### config.mk
export PLATFORM = ihp-sg13g2
export DESIGN_NAME = cdr_nco
export DESIGN_NICKNAME = d
export VERILOG_FILES = /design/src/rtl/cdr_pkg.sv /design/src/rtl/cdr_nco_phase_acc.sv /design/src/rtl/cdr_nco.sv
export SDC_FILE = /design/constraint.sdc
export NUM_CORES = 1
export LEC_CHECK = 0
export ABC_AREA = 1
export BUFFER_PORTS_ARGS = -buffer_cell sg13g2_buf_2
export CORE_ASPECT_RATIO = 1.5
export CORE_MARGIN = 20
export CORE_UTILIZATION = 35
export CTS_CLUSTER_DIAMETER = 50
export DETAILED_ROUTE_END_ITERATION = 8
export PLACE_DENSITY = 0.58
export RECOVER_POWER = 25
export SLEW_MARGIN = 20
export SYNTH_ARGS = -nofsm -noshare
export SYNTH_HDL_FRONTEND = slang
export SYNTH_SLANG_ARGS = --single-unit
### constraint.sdc
create_clock -name clk -period 2.4 [get_ports clk]
set_input_delay 0 -clock clk [delete_from_list [all_inputs] [get_ports clk]]
set_output_delay 0 -clock clk [all_outputs]
set_load 0.01 [all_outputs]
### src/rtl/cdr_pkg.sv
// Shared definitions for the CDR NCO: state encoding, default phase width
// and the unsigned FCW clamp.
package cdr_pkg;

  localparam int CDR_PHASE_W = 32;

  typedef enum logic [1:0] {
    IDLE     = 2'd0,
    TRACK    = 2'd1,
    HOLDOVER = 2'd2
  } state_t;

  // raw carries two guard bits so negative and overflowing sums clamp correctly
  function automatic logic [CDR_PHASE_W-1:0] clamp_fcw(
    input logic signed [CDR_PHASE_W+1:0] raw,
    input logic        [CDR_PHASE_W-1:0] lo,
    input logic        [CDR_PHASE_W-1:0] hi
  );
    if (raw < $signed({2'b00, lo}))
      return lo;
    else if (raw > $signed({2'b00, hi}))
      return hi;
    else
      return raw[CDR_PHASE_W-1:0];
  endfunction

endpackage

### src/rtl/cdr_nco_phase_acc.sv
// Phase accumulator with registered wrap (sample) and MSB-rise (edge) strobes.
// Optional CDR_NCO_DITHER_EN adds LFSR dither to the accumulator sum only.
module cdr_nco_phase_acc
  import cdr_pkg::*;
#(
  parameter int PHASE_W = CDR_PHASE_W
) (
  input  logic               clk,
  input  logic               rst,
  input  logic [PHASE_W-1:0] fcw,
  output logic [PHASE_W-1:0] phase,
  output logic               sample_stb,
  output logic               edge_stb
);

  logic [PHASE_W:0] sum;

`ifdef CDR_NCO_DITHER_EN
  logic [15:0] lfsr;

  // Fibonacci LFSR, taps 16,14,13,11
  always_ff @(posedge clk) begin
    if (rst)
      lfsr <= 16'hACE1;
    else
      lfsr <= {lfsr[14:0], lfsr[15] ^ lfsr[13] ^ lfsr[12] ^ lfsr[10]};
  end

  assign sum = {1'b0, phase} + {1'b0, fcw} + {{(PHASE_W-3){1'b0}}, lfsr[3:0]};
`else
  assign sum = {1'b0, phase} + {1'b0, fcw};
`endif

  always_ff @(posedge clk) begin
    if (rst) begin
      phase      <= '0;
      sample_stb <= 1'b0;
      edge_stb   <= 1'b0;
    end else begin
      phase      <= sum[PHASE_W-1:0];
      sample_stb <= sum[PHASE_W];
      edge_stb   <= ~phase[PHASE_W-1] & sum[PHASE_W-1];
    end
  end

endmodule

### src/rtl/cdr_nco.sv
// CDR NCO top: FCW scaling/clamping and IDLE/TRACK/HOLDOVER control around the
// phase accumulator. Optional dither is enabled with CDR_NCO_DITHER_EN.
module cdr_nco
  import cdr_pkg::*;
#(
  parameter int                 PHASE_W      = CDR_PHASE_W,
  parameter logic [PHASE_W-1:0] NOM_FCW      = 32'h1000_0000,
  parameter int unsigned        GAIN_SH      = 8,
  parameter logic [PHASE_W-1:0] FCW_MIN      = 32'h0800_0000,
  parameter logic [PHASE_W-1:0] FCW_MAX      = 32'h2000_0000,
  parameter int unsigned        HOLD_TIMEOUT = 1024
) (
  input  logic               clk,
  input  logic               rst,
  input  logic               enable,
  input  logic signed [31:0] v_ctrl,
  input  logic               ctrl_valid,
  output logic [PHASE_W-1:0] phase,
  output logic [PHASE_W-1:0] fcw,
  output logic               sample_stb,
  output logic               edge_stb,
  output logic [1:0]         state,
  output logic               holdover
);

  state_t                    cur_state;
  logic [15:0]               gap_cnt;
  logic signed [31:0]        v_shift;
  logic signed [PHASE_W+1:0] fcw_raw;
  logic [PHASE_W-1:0]        fcw_clamped;
  logic                      ctrl_ok;

  assign v_shift     = v_ctrl >>> GAIN_SH;
  assign fcw_raw     = $signed({2'b00, NOM_FCW}) +
                       $signed({{(PHASE_W-30){v_shift[31]}}, v_shift});
  assign fcw_clamped = clamp_fcw(fcw_raw, FCW_MIN, FCW_MAX);

  // An unknown control word in simulation is treated as no update at all
`ifdef SYNTHESIS
  assign ctrl_ok = ctrl_valid;
`else
  assign ctrl_ok = ctrl_valid && !$isunknown(v_ctrl);
`endif

  always_ff @(posedge clk) begin
    if (rst || !enable) begin
      cur_state <= IDLE;
      fcw       <= NOM_FCW;
      gap_cnt   <= '0;
      holdover  <= 1'b0;
    end else begin
      case (cur_state)
        IDLE: begin
          gap_cnt  <= '0;
          holdover <= 1'b0;
          if (ctrl_ok) begin
            cur_state <= TRACK;
            fcw       <= fcw_clamped;
          end else begin
            fcw <= NOM_FCW;
          end
        end
        TRACK: begin
          // a fresh update wins over an expiring timeout
          if (ctrl_ok) begin
            fcw     <= fcw_clamped;
            gap_cnt <= '0;
          end else if (gap_cnt == 16'(HOLD_TIMEOUT - 1)) begin
            cur_state <= HOLDOVER;
            holdover  <= 1'b1;
            gap_cnt   <= '0;
          end else begin
            gap_cnt <= gap_cnt + 16'd1;
          end
        end
        HOLDOVER: begin
          if (ctrl_ok) begin
            cur_state <= TRACK;
            holdover  <= 1'b0;
            fcw       <= fcw_clamped;
            gap_cnt   <= '0;
          end
        end
        default: begin
          cur_state <= IDLE;
          fcw       <= NOM_FCW;
          gap_cnt   <= '0;
          holdover  <= 1'b0;
        end
      endcase
    end
  end

  assign state = cur_state;

  cdr_nco_phase_acc #(
    .PHASE_W(PHASE_W)
  ) u_phase_acc (
    .clk       (clk),
    .rst       (rst),
    .fcw       (fcw),
    .phase     (phase),
    .sample_stb(sample_stb),
    .edge_stb  (edge_stb)
  );

endmodule

# == Word level (Yosys, flattened, before mapping) ==
# Index checks and enable logic that the tools add are counted.
# word_totals
output_inout_bits,69
ff_bits,85
word_cells,46
in_bits,36
# op_classes
muxes,17
add_sub_neg,3
n_eq_ne,8
bitwise,2
order_cmp,2
n_reduce_logical,7
# op_table
op,n
32-bit two-way mux,4
32-bit one-hot mux with 2 select lines,1
16-bit two-way mux,3
32-bit by 32-bit adder with 33-bit output,1
16-bit one-hot mux with 2 select lines,1
30-bit by 24-bit adder with 31-bit output (first input constant),1
31-bit > comparator (second input constant),1
31-bit by 29-bit less-than comparator with 1-bit output (second input constant),1
16-bit by 1-bit adder with 16-bit output (second input constant),1
16-bit by 10-bit equality test with 1-bit output (second input constant),1
2-bit two-way mux,3
2-bit != test (second input constant),3
3-bit AND reduction,2
2-bit by 1-bit != test with 1-bit output (second input constant),2
2-bit one-hot mux with 2 select lines,1
2-bit OR reduction,2
1-bit two-way mux,3
2-bit by 1-bit equality test with 1-bit output (second input constant),1
2-bit equality test (second input constant),1
2-bit logical NOT,1
1-bit one-hot mux with 2 select lines,1
1-bit AND,1
1-bit logical NOT,1
1-bit logical OR,1
1-bit NOT,1

# == Depth between registers and ports, before layout ==
# Gate-level depths: netlist of run 1.
# depth
depth_word,6
ltp_mapped,30
ltp_nobuf,30

# == By module ==
# A second synthesis of run 1 with hierarchy kept.
# unflattened
cells_unflattened,569
area_unflattened_um2,7898.0
# by_module_without_submodules
mod,cells_each,area_per_inst_um2,instances,seq_area_each_um2
cdr_nco_phase_acc,332,4142.3,1,1665.6
cdr_nco,237,3755.7,1,2155.5

# == Worst setup path after synthesis of run 1 ==
# Ideal clock, no wire load.
# synth_timing
path_type,register to register
from,reg fcw[1]
to,reg u_phase_acc.phase[26]
t_required_ps,2282
path_buffers,0
arrival_time_ps,1876
path_stages_with_launch,30
setup_slack_ps,407
path_cell_list,dfrbpq_1 -> xor2_1 -> nand2_2 -> nand2_2 -> nand3_1 -> nand2_2 -> nand3_1 -> nand2_2 -> nand2_2 -> nand2_2 -> nand3_1 -> nand2_2 -> nand2_2 -> nand2_2 -> nand2_1 -> nand2_2 -> nand2_2 -> nand2_2 -> nand2_1 -> nand2_2 -> nand2_2 -> nand2_2 -> nand2_1 -> nand2_2 -> nand2_2 -> nand2_2 -> nand2_2 -> nand2_1 -> nand2_1 -> nor2b_1
# synth_between
elab_chain_cells,1
# synth_rtl
item,line_no,source
from (decl),cdr_nco.sv:19,"output logic [PHASE_W-1:0] fcw,"
from (signal assigned),cdr_nco.sv:58,fcw <= fcw_clamped;
from (signal assigned),cdr_nco.sv:66,fcw <= fcw_clamped;
from (signal assigned),cdr_nco.sv:80,fcw <= fcw_clamped;
32-bit by 32-bit adder with 33-bit output,cdr_nco_phase_acc.sv:31,"assign sum = {1'b0, phase} + {1'b0, fcw};"
to (signal assigned),cdr_nco_phase_acc.sv:40,phase <= sum[PHASE_W-1:0];
to (decl),cdr_nco_phase_acc.sv:11,"output logic [PHASE_W-1:0] phase,"
# Every way passes these cells.
# A chain may end at the register's enable or synchronous reset.

# == Final worst setup path of run 1 ==
# layout_timing
from,reg u_phase_acc.phase[1]
to,reg u_phase_acc.phase[26]
# layout_between
elab_chain_cells,1
# layout_rtl
item,line_no
32-bit by 32-bit adder with 33-bit output,cdr_nco_phase_acc.sv:31
# Every way passes these cells.

==> impl_results.md, run 1 <==
* Peak VDD IR at 10.8 mV
* Setup crit end kind: flop
* DRT Pass-1 Iters at 5
* Drt via density at 4.91
* Number of global-route vias before repair at between 4000 and 5000
* Crit-path slowest cell: dfrbpq_2
* Crit-path max FO at 4
* Top FF cell, synth: dfrbpq_1
* First-pass GRT wire length at between 20000 and 30000 um
* Clock Tree Buf Depth at 2
* Io pins at 105
* Final period util at 0.913
* Final antenna-violating net count at 0
* Post-synth top cells: 108 x inv_1, 86 x nor2_1, 81 x nand2_1, 78 x dfrbpq_1, 56 x o21ai_1
* Post-synthesis sequential area ratio at 0.483
* Crit path arrival time at 2.36 ns
* Final Hold Vio Count at 0
* Synth area leader: dfrbpq_1
* Largest net degree at the start of global routing at 17
* Total number of vias at 4064
* DRC at 0
* Die Area at 36500 um^2
* Status: finished with violations
* Initial Utilization at 0.357
* Reg clk slew, reported paths at roughly 0.03 ns
* Measured slew at the worst slew-check pin at 0.328 ns
* Initial DRC Count at 114
* Max-fanout violation count at 1
* Failing checks: max-fanout violations
* Top-count cell post-synth: inv_1
* Row Count at 48
* Final net count at 864
* Die X at approximately 160 um
* Dpl hpwl at around 13000 um
* CORE AREA at between 20000 and 25000 um^2
* Post-synthesis register bit count at 78
* Area contributors post-synth: dfrbpq_1 48%, nor2_1 7.9%, inv_1 7.4%
* Unique masters post-synth at 23
* Crit path time final at ~2.2 ns
* IO buf count at 93
* Setup CP Type: flop to flop
* Mapped Area at roughly 8000 um^2
* Hold slack at between 0.2 and 0.3 ns
* Root buf cell: buf_8
* Clk sink count at about 80
* Worst path max stage delay at 0.19 ns
* Max Slew Vio Count at 0
* Nature of the critical path startpoint: flop
* Core Util, Final at 0.478
* Max-cap violations at 0
* Setup TNS at 0 ns
* Worst-skew pair later-pin latency at between 0.2 and 0.3 ns
* WP data required at around 2.6 ns
* Remaining global-route overflow at 0
* CTS Buf Count at 17
* Share of the synthesized area in the top cell type at 0.483
* Die height at around 220 um
* Mapped Cells at 593
* Fraction of layout cells with a size suffix above 1 at 0.143
* Cell Pwr Density at 326 nW/um^2
* Setup slack after layout at 0.209 ns
* Antenna cell count at 0
* Leakage power at 772 nW
* Final Skew at approximately 0.0037 ns
* Final setup viols at 0
* Total power at 3.47 mW
* Slew margin rel. at 0.869
* Pre-CTS setup slack at 0.107 ns
* DRT Wirelength at approximately 16000 um
* Total track usage at 0.0612
* Syn-to-layout area delta at 34.2%
* Hold WC Path Type: primary input to flop
* H-tree Lvls at 4
* Antenna violations before repair at 0
* CTS tree: done
* DR WL/cell at 19.5 um
* Avg Synthesized Cell Area at 13.4 um^2
* Worst path most repeated cell: nand2_2
* R2R setup slack at roughly 0.21 ns
* Yosys warnings at 1
* Tapcells at 0
* Fmax at 0.456 GHz
* Final GP Congestion at around 0.5
[cell families after synthesis]
group	after synthesis	share of synthesized area
xor gates and xnor gates	11	0.0202
and+or+nand+nor	265	0.276
DFF	78	0.483
other	2	0.00183
buffers and inverters	126	0.0912
AOI/OAI and AO/OA	111	0.128
[layer usage]
layer,vias up,routed length (um),GRT usage
Metal4,0,179,0
Metal1,2295,-,-
Metal2,1718,9050,0.155
Metal5,-,0,0
Metal3,51,6960,0.0958
[state kept, by name (all words and copies together) (netlist names)]
| signal | cells |
|---|---|
| fcw | 25 |
| gap_cnt | 16 |
| u_phase_acc.sample_stb | 1 |
| u_phase_acc.edge_stb | 1 |
| holdover | 1 |
| u_phase_acc.phase | 32 |
| state | 2 |
[through the flow]
stage / std cells / cell area [um^2]
after global placement: 762 / 9310
final: 828 / 10600
after global routing: 828 / 10600
after detailed placement: 762 / 9310
after CTS: 810 / 10500
after floorplan: 672 / 8490
[final timing paths]
| check | from | to | cells past startpoint |
|---|---|---|---|
| worst min-delay path | v_ctrl[16] | fcw[8]$_SDFFE_PP0P_ | 4 |
| worst max register to register | u_phase_acc.phase[1]$_SDFF_PP0_ | u_phase_acc.phase[26]$_SDFF_PP0_ | 29 |
| worst min register to register | gap_cnt[2]$_SDFFE_PP0P_ | gap_cnt[2]$_SDFFE_PP0P_ | 2 |
| worst max-delay path | u_phase_acc.phase[1]$_SDFF_PP0_ | u_phase_acc.phase[26]$_SDFF_PP0_ | 29 |
[layout make-up]
class | instances | area [um^2]
clock buffers | 17 | 749
fillers | 1376 | 11600
clock inverters | 2 | 10.9
inverters | 108 | 588
tie cells | 81 | 588
repair buffers | 155 | 1500
flip-flops and latches | 78 | 3830
multi-input cells | 387 | 3370
[worst max-delay path, delay by kind of cell (launching register included)]
kind / cells / cell delay, ns
simple gates: 28 / 1.69
flops: 1 / 0.19
xor+xnor: 1 / 0.15
[report_power, final]
group	internal, mW	switching, mW
clock	0.998	0.426
sequential	1.81	0.0223
combinational	0.0907	0.121
total	2.90	0.569
[layout by cell type, fill, tap and decap left out, drive strengths merged]
cell type    instances
dlygate4sd3         29
nor2b               12
buf                143
nand2              116
nand2b               5
nor2                86
tielo                3
a21o                 1
tiehi               78
inv                110
and3                 1
dfrbpq              78
nand3               23
xor2                 9
nor4                 1
nor3                19
nand4                2
xnor2                2
a21oi               51
a22oi                3
o21ai               56
[repair_timing]
| item | CTS | global route |
|---|---|---|
| setup buffers | 0 | 18 |
| hold buffers | 29 | 0 |
| gates resized for setup | 0 | 5 |
| endpoints found under the hold margin | 35 | 0 |
| setup endpoints to repair | 0 | 7 |
Note: power is estimated with default switching activity, not from simulation.
==> run 2: changes to the inputs <==
CORE_UTILIZATION = 50   (was 35)
PLACE_DENSITY = 0.77   (was 0.58)
==> impl_results.md, run 2 (same netlist as run 1, synthesis figures left out) <==
* Reg clk slew, reported paths at 0.03 ns (about the same)
* Leakage power at 367 nW (-52%)
* Initial DRC Count at 140 (+23%)
* Syn-to-layout area delta at 34.6%
* Top flop regs: u_phase_acc.phase x32, fcw x25, gap_cnt x16
* Row Count at 40 (-17%)
* Core Util, Final at 0.690 (+0.211)
* Slew margin rel. at 0.879 (+0.00997)
* Root buf cell: buf_8
* Largest net degree at the start of global routing at 17 (unchanged)
* Reg with most FFs: u_phase_acc.phase
* Hold WC Path Type: primary input to flop
* Worst path max stage delay at 0.20 ns (about the same)
* Max-cap violations at 0 (unchanged)
* CORE AREA at 15500 um^2 (-30%)
* Worst-skew pair later-pin latency at 0.29 ns (about the same)
* DRT Pass-1 Iters at 4 (-1)
* Dpl hpwl at 12400 um (-3.8%)
* Final setup viols at 0 (unchanged)
* Final Skew at 0.00665 ns (+0.00292 ns)
* Max reg flops at 32 (unchanged)
* Io pins at 105 (unchanged)
* Antenna violations before repair at 0 (unchanged)
* Total number of vias at 4152 (+2.2%)
* CTS Buf Count at 17 (unchanged)
* Commonest non-fill, non-tap cell in the layout: inv_1
* IO buf count at 93 (unchanged)
* Remaining global-route overflow at 0 (unchanged)
* DRT Wirelength at 15900 um (-1.8%)
* Number of global-route vias before repair at 3951 (-3.2%)
* RSZ-0062 raised after global routing: yes
* Die Area at 27700 um^2 (-24%)
* Final period util at 0.906 (-0.00654)
* Drt via density at 5.01 (+2.0%)
* WP data required at 2.58 ns (about the same)
* FF-to-FF path depth at 28 (-3.4%)
* Max-fanout violation count at 1 (unchanged)
* Crit path arrival time at 2.35 ns (about the same)
* Die X at 143 um (-12%)
* H-tree Lvls at 4 (unchanged)
* Die height at 194 um (-13%)
* Crit-path max FO at 4 (unchanged)
* Fmax at 0.460 GHz (+0.72%)
* Commonest non-fill, non-tap cells in the layout: 110 x inv_1, 86 x nor2_1, 78 x nand2_1, 78 x tiehi, 76 x dfrbpq_1
* Initial Utilization at 0.512 (+0.156)
* Crit-path slowest cell: dfrbpq_2
* Fraction of layout cells with a size suffix above 1 at 0.160 (+0.0179)
* CTS tree: done
* Final net count at 865 (+0.12%)
* Final Hold Vio Count at 0 (unchanged)
* Setup crit end kind: flop
* Pre-CTS setup slack at 0.150 ns (+0.0432 ns)
* Worst hold stages at 4 (unchanged)
* Failing checks: max-fanout violations
* Clk sink count at 78 (unchanged)
* Final GP Congestion at 0.515 (+0.94%)
* DRC at 0 (unchanged)
* Total track usage at 0.0783 (+0.0172)
* Crit path time final at 2.17 ns (-0.0157 ns)
* First-pass GRT wire length at 24200 um (-4.8%)
* Worst path most repeated cell: nand2_2
* Status: finished with violations
* Setup CP Type: flop to flop
* Max Slew Vio Count at 0 (unchanged)
* Cell Pwr Density at 324 nW/um^2 (-0.66%)
* Antenna cell count at 0 (unchanged)
* DR WL/cell at 19.2 um (-2.0%)
* Tapcells at 0 (unchanged)
* Setup slack after layout at 0.225 ns (+0.0157 ns)
* Final antenna-violating net count at 0 (unchanged)
* Peak VDD IR at 7.37 mV (-32%)
* Measured slew at the worst slew-check pin at 0.303 ns (-0.0250 ns)
* Nature of the critical path startpoint: flop
* Clock Tree Buf Depth at 2 (unchanged)
==> run 2: layout make-up <==
| cell class | instances | area (um^2) |
|---|---|---|
| Fill cell | 769 | 4800 |
| Sequential cell | 78 | 3820 |
| Clock buffer | 17 | 749 |
| Inverter | 108 | 588 |
| Tie cell | 81 | 588 |
| Clock inverter | 2 | 10.9 |
| Multi-Input combinational cell | 387 | 3370 |
| Timing Repair Buffer | 156 | 1530 |
==> run 2: final timing paths <==
| check | start | end | slack [ns] |
|---|---|---|---|
| worst max-delay path | fcw[1]$_SDFFE_PP0P_ | u_phase_acc.phase[31]$_SDFF_PP0_ | 0.23 |
| worst min-delay path | v_ctrl[15] | fcw[7]$_SDFFE_PP0P_ | 0.25 |
| worst max register to register | fcw[1]$_SDFFE_PP0P_ | u_phase_acc.phase[31]$_SDFF_PP0_ | 0.23 |
| worst min register to register | gap_cnt[2]$_SDFFE_PP0P_ | gap_cnt[2]$_SDFFE_PP0P_ | 0.30 |
==> run 2: worst max-delay path: cells and delay by family (launching register included) <==
| family | cells | cell delay [ns] |
|---|---|---|
| XOR/XNOR | 1 | 0.15 |
| AND/OR/NAND/NOR | 27 | 1.72 |
| flip-flops | 1 | 0.20 |
==> run 2: timing repair <==
action,4_1_cts,5_1_grt
setup endpoints to repair,0,6
gates resized for setup,0,5
hold buffers,29,0
setup buffers,0,19
hold endpoints to repair,36,0
==> run 2: through the flow <==
stage | setup TNS, ns | power [mW] | cell area [um^2] | cells | hold slack, ns
after global routing | -0.0164 | 3.56 | 10700 | 829 | 0.230
final | 0 | 3.46 | 10700 | 829 | 0.253
after CTS | 0 | 3.48 | 10500 | 810 | 0.238
after detailed placement | 0 | 2.03 | 9310 | 762 | 0.176
after global placement | 0 | 2.02 | 9310 | 762 | 0.171
after floorplan | 0 | 1.96 | 8490 | 672 | 0.103
==> run 2: power breakdown <==
| part | switching (mW) | internal [mW] | total, mW |
|---|---|---|---|
| combinational | 0.122 | 0.0920 | 0.214 |
| clock | 0.413 | 0.998 | 1.41 |
| sequential | 0.0223 | 1.81 | 1.83 |
| total | 0.557 | 2.90 | 3.46 |
==> run 2: metal layers <==
layer / routed length (um) / vias to the layer above / part of all wire / GRT usage
Metal5: 27 / - / 0.0017 / 0
Metal4: 428 / 3 / 0.027 / 0
Metal3: 6170 / 87 / 0.39 / 0.109
Metal2: 9260 / 1761 / 0.58 / 0.218
Metal1: - / 2301 / - / -
==> run 3: changes to the inputs <==
ABC_AREA = not set   (was 1)
CORE_UTILIZATION = 55   (was 50)
PLACE_DENSITY = 0.83   (was 0.77)
==> impl_results.md, run 3 <==
* Worst R2R Start: fcw[1]$_SDFFE_PP0P_
* Final net count at 787 (-9.0%)
* Die Area at 27000 um^2 (-2.5%)
* Area contributors post-synth: dfrbpq_1 45%, xnor2_1 7.8%, nor2_1 6.8%
* DR WL/cell at 23.3 um (+22%)
* Largest family of logic cells by synthesized area: simple AND/OR/NAND/NOR gates
* Final antenna-violating net count at 0 (unchanged)
* Yosys warnings at 1 (unchanged)
* Remaining global-route overflow at 0 (unchanged)
* Setup crit end kind: flop
* IO buf count at 93 (unchanged)
* Crit path time final at 1.84 ns (-0.332 ns)
* RSZ-0062 raised after global routing: no
* Slew margin rel. at 0.811 (-0.0683)
* Unique masters post-synth at 32 (+39%)
* DRT Pass-1 Iters at 5 (+1)
* Top flop regs: u_phase_acc.phase x32, fcw x25, gap_cnt x16
* Peak VDD IR at 3.87 mV (-48%)
* Row Count at 39 (-2.5%)
* Commonest non-fill, non-tap cells in the layout: 79 x nor2_1, 78 x dfrbpq_1, 78 x tiehi
* Total track usage at 0.0908 (+0.0125)
* Hold path start: v_ctrl[31]
* CTS tree: done
* Die height at 192 um (-1.3%)
* Share of the synthesized area in the top cell type at 0.454 (-0.0288)
* Initial DRC Count at 298 (+110%)
* Fmax at 0.543 GHz (+18%)
* Antenna cell count at 0 (unchanged)
* Simple-Gate Fraction of Synth Area at 0.220 (-0.0557)
* Dpl hpwl at 13200 um (+6.6%)
* Drt via density at 5.73 (+14%)
* CORE AREA at 14900 um^2 (-3.9%)
* Avg Synthesized Cell Area at 15.2 um^2 (+14%)
* Root buf cell: buf_8
* Reg with most FFs: u_phase_acc.phase
* Post-synth top cells: 79 x nor2_1, 78 x dfrbpq_1, 45 x xnor2_1, 38 x nand2_1, 36 x inv_1
* Hold WC Path Type: primary input to flop
* Status: finished with violations
* Failing checks: max-fanout violations
* Crit path arrival time at 2.02 ns (-0.33 ns)
* Max-fanout violation count at 1 (unchanged)
* Antenna violations before repair at 0 (unchanged)
* Mapped Cells at 553 (-6.7%)
* Syn-to-layout area delta at 28.1%
* Setup CP Type: flop to flop
* Top-count cell post-synth: nor2_1
* Final GP Congestion at 0.526 (+2.0%)
* Reg clk slew, reported paths at 0.03 ns (about the same)
* Worst hold stages at 3 (-1)
* Fraction of layout cells with a size suffix above 1 at 0.104 (-0.0566)
* DRT Wirelength at 17500 um (+10%)
* Total power at 3.46 mW (about the same)
* Setup slack after layout at 0.557 ns (+0.332 ns)
* Cell Pwr Density at 321 nW/um^2 (-1.1%)
* Worst-skew pair later-pin latency at 0.30 ns (about the same)
* Compound-Gate Fraction of Synth Area at 0.142 (+0.0136)
* Initial Utilization at 0.567 (+0.0545)
* Top FF cell, synth: dfrbpq_1
* Post-synthesis sequential area ratio at 0.454 (-0.0288)
* Max-cap violations at 0 (unchanged)
* CTS Buf Count at 17 (unchanged)
* H-tree Lvls at 4 (unchanged)
* Leakage power at 322 nW (-12%)
* Crit-path max FO at 6 (+2)
* Nature of the critical path startpoint: flop
* Number of global-route vias before repair at 4175 (+5.7%)
* Io pins at 105 (unchanged)
* Max reg flops at 32 (unchanged)
* Xor-xnor portion of the synthesized cell area at 0.109 (+0.0884)
* Setup TNS at 0 ns (unchanged)
* WP data required at 2.58 ns (about the same)
* Synth area leader: dfrbpq_1
* FF-to-FF path depth at 9 (-68%)
* Tapcells at 0 (unchanged)
* CP startpoint: fcw[1]$_SDFFE_PP0P_
* Post-synthesis register bit count at 78 (unchanged)
* Final Skew at 0.00817 ns (+0.00152 ns)
* Total number of vias at 4304 (+3.7%)
* Largest net degree at the start of global routing at 17 (unchanged)
* Clock Tree Buf Depth at 2 (unchanged)
* Die X at 141 um (-1.2%)
* Post-synthesis mux area share at 0.00862 (+0.00862)
* Final Hold Vio Count at 0 (unchanged)
* Clk sink count at 78 (unchanged)
* Pre-CTS setup slack at 0.562 ns (+0.412 ns)
* Final setup viols at 0 (unchanged)
* Final period util at 0.768 (-0.138)
* Max Slew Vio Count at 0 (unchanged)
* Measured slew at the worst slew-check pin at 0.474 ns (+0.171 ns)
* DRC at 0 (unchanged)
* Mapped Area at 8420 um^2 (+6.3%)
* Commonest non-fill, non-tap cell in the layout: nor2_1
* First-pass GRT wire length at 27400 um (+13%)
run 3: changes by cell type in the layout (fill, tap and decap cells not counted), sizes merged, moves of 15 or more:
cell | before | now
nand2 | 116 | 38
inv | 110 | 38
xnor2 | 2 | 45
a22oi | 3 | 29
o21ai | 56 | 30
buf | 144 | 125
or2 | 0 | 18
a21oi | 51 | 34
and2 | 0 | 15
run 3: worst max-delay path, cell delays in order, from the launching register on:
cell and delay (ns):
dfrbpq_1 0.21, nor2_1 0.13, a221oi_1 0.12, a21o_1 0.19, and2_1 0.16, a221oi_1 0.34
o21ai_1 0.23, o21ai_1 0.16, xnor2_1 0.12, nor2_1 0.04
run 3: area by class of cell:
cell class                 instances  area, um^2
clock buffer                      17         749
clock inverter                     2        10.9
fill                             688        4080
inverter                          36         196
multi-input combinational        399        4040
sequential                        78        3820
tie                               81         588
timing repair buffer             138        1380
run 3: what timing repair did:
| action | 4_1_cts | 5_1_grt |
|---|---|---|
| endpoints found under the hold margin | 28 | 0 |
| setup buffers | 0 | 0 |
| hold buffers | 30 | 0 |
| resized for setup | 0 | 0 |
run 3: worst paths after layout:
check	endpoint	slack, ns
setup / recovery	u_phase_acc.phase[25]$_SDFF_PP0_	0.56
hold / removal	fcw[28]$_SDFFE_PP1P_	0.23
hold reg to reg	u_phase_acc.edge_stb$_SDFF_PP0_	0.28
setup reg to reg	u_phase_acc.phase[25]$_SDFF_PP0_	0.56
run 3: metal layers:
metal | track usage | up-vias | routed length [um] | share of wire
Metal1 | - | 2233 | - | -
Metal2 | 0.268 | 1930 | 10300 | 0.59
Metal3 | 0.113 | 138 | 6340 | 0.36
Metal4 | 0.00208 | 3 | 870 | 0.050
Metal5 | 0 | - | 19 | 0.0011
run 3: cells by family after synthesis:
logic type | after synthesis
multiplexers | 4
other | 2
XOR/XNOR | 63
AO/OA/AOI/OAI | 115
AND/OR/NAND/NOR | 217
buffers and inverters | 74
flip-flops | 78
run 3: power breakdown:
group,total [mW],internal [mW],switching (mW)
combinational,0.202,0.0970,0.105
clock,1.42,0.999,0.424
sequential,1.83,1.80,0.0332
run 3: through the flow:
stage          cell area, um^2   util  hold slack [ns]  instances
4_1_cts                  10800  0.730            0.215        751
3_3_place_gp              9600  0.646            0.151        702
6_report                 10800  0.726            0.225        751
3_5_place_dp              9600  0.646            0.156        702
2_1_floorplan             8990      -           0.0797        632
5_1_grt                  10800  0.726            0.228        751
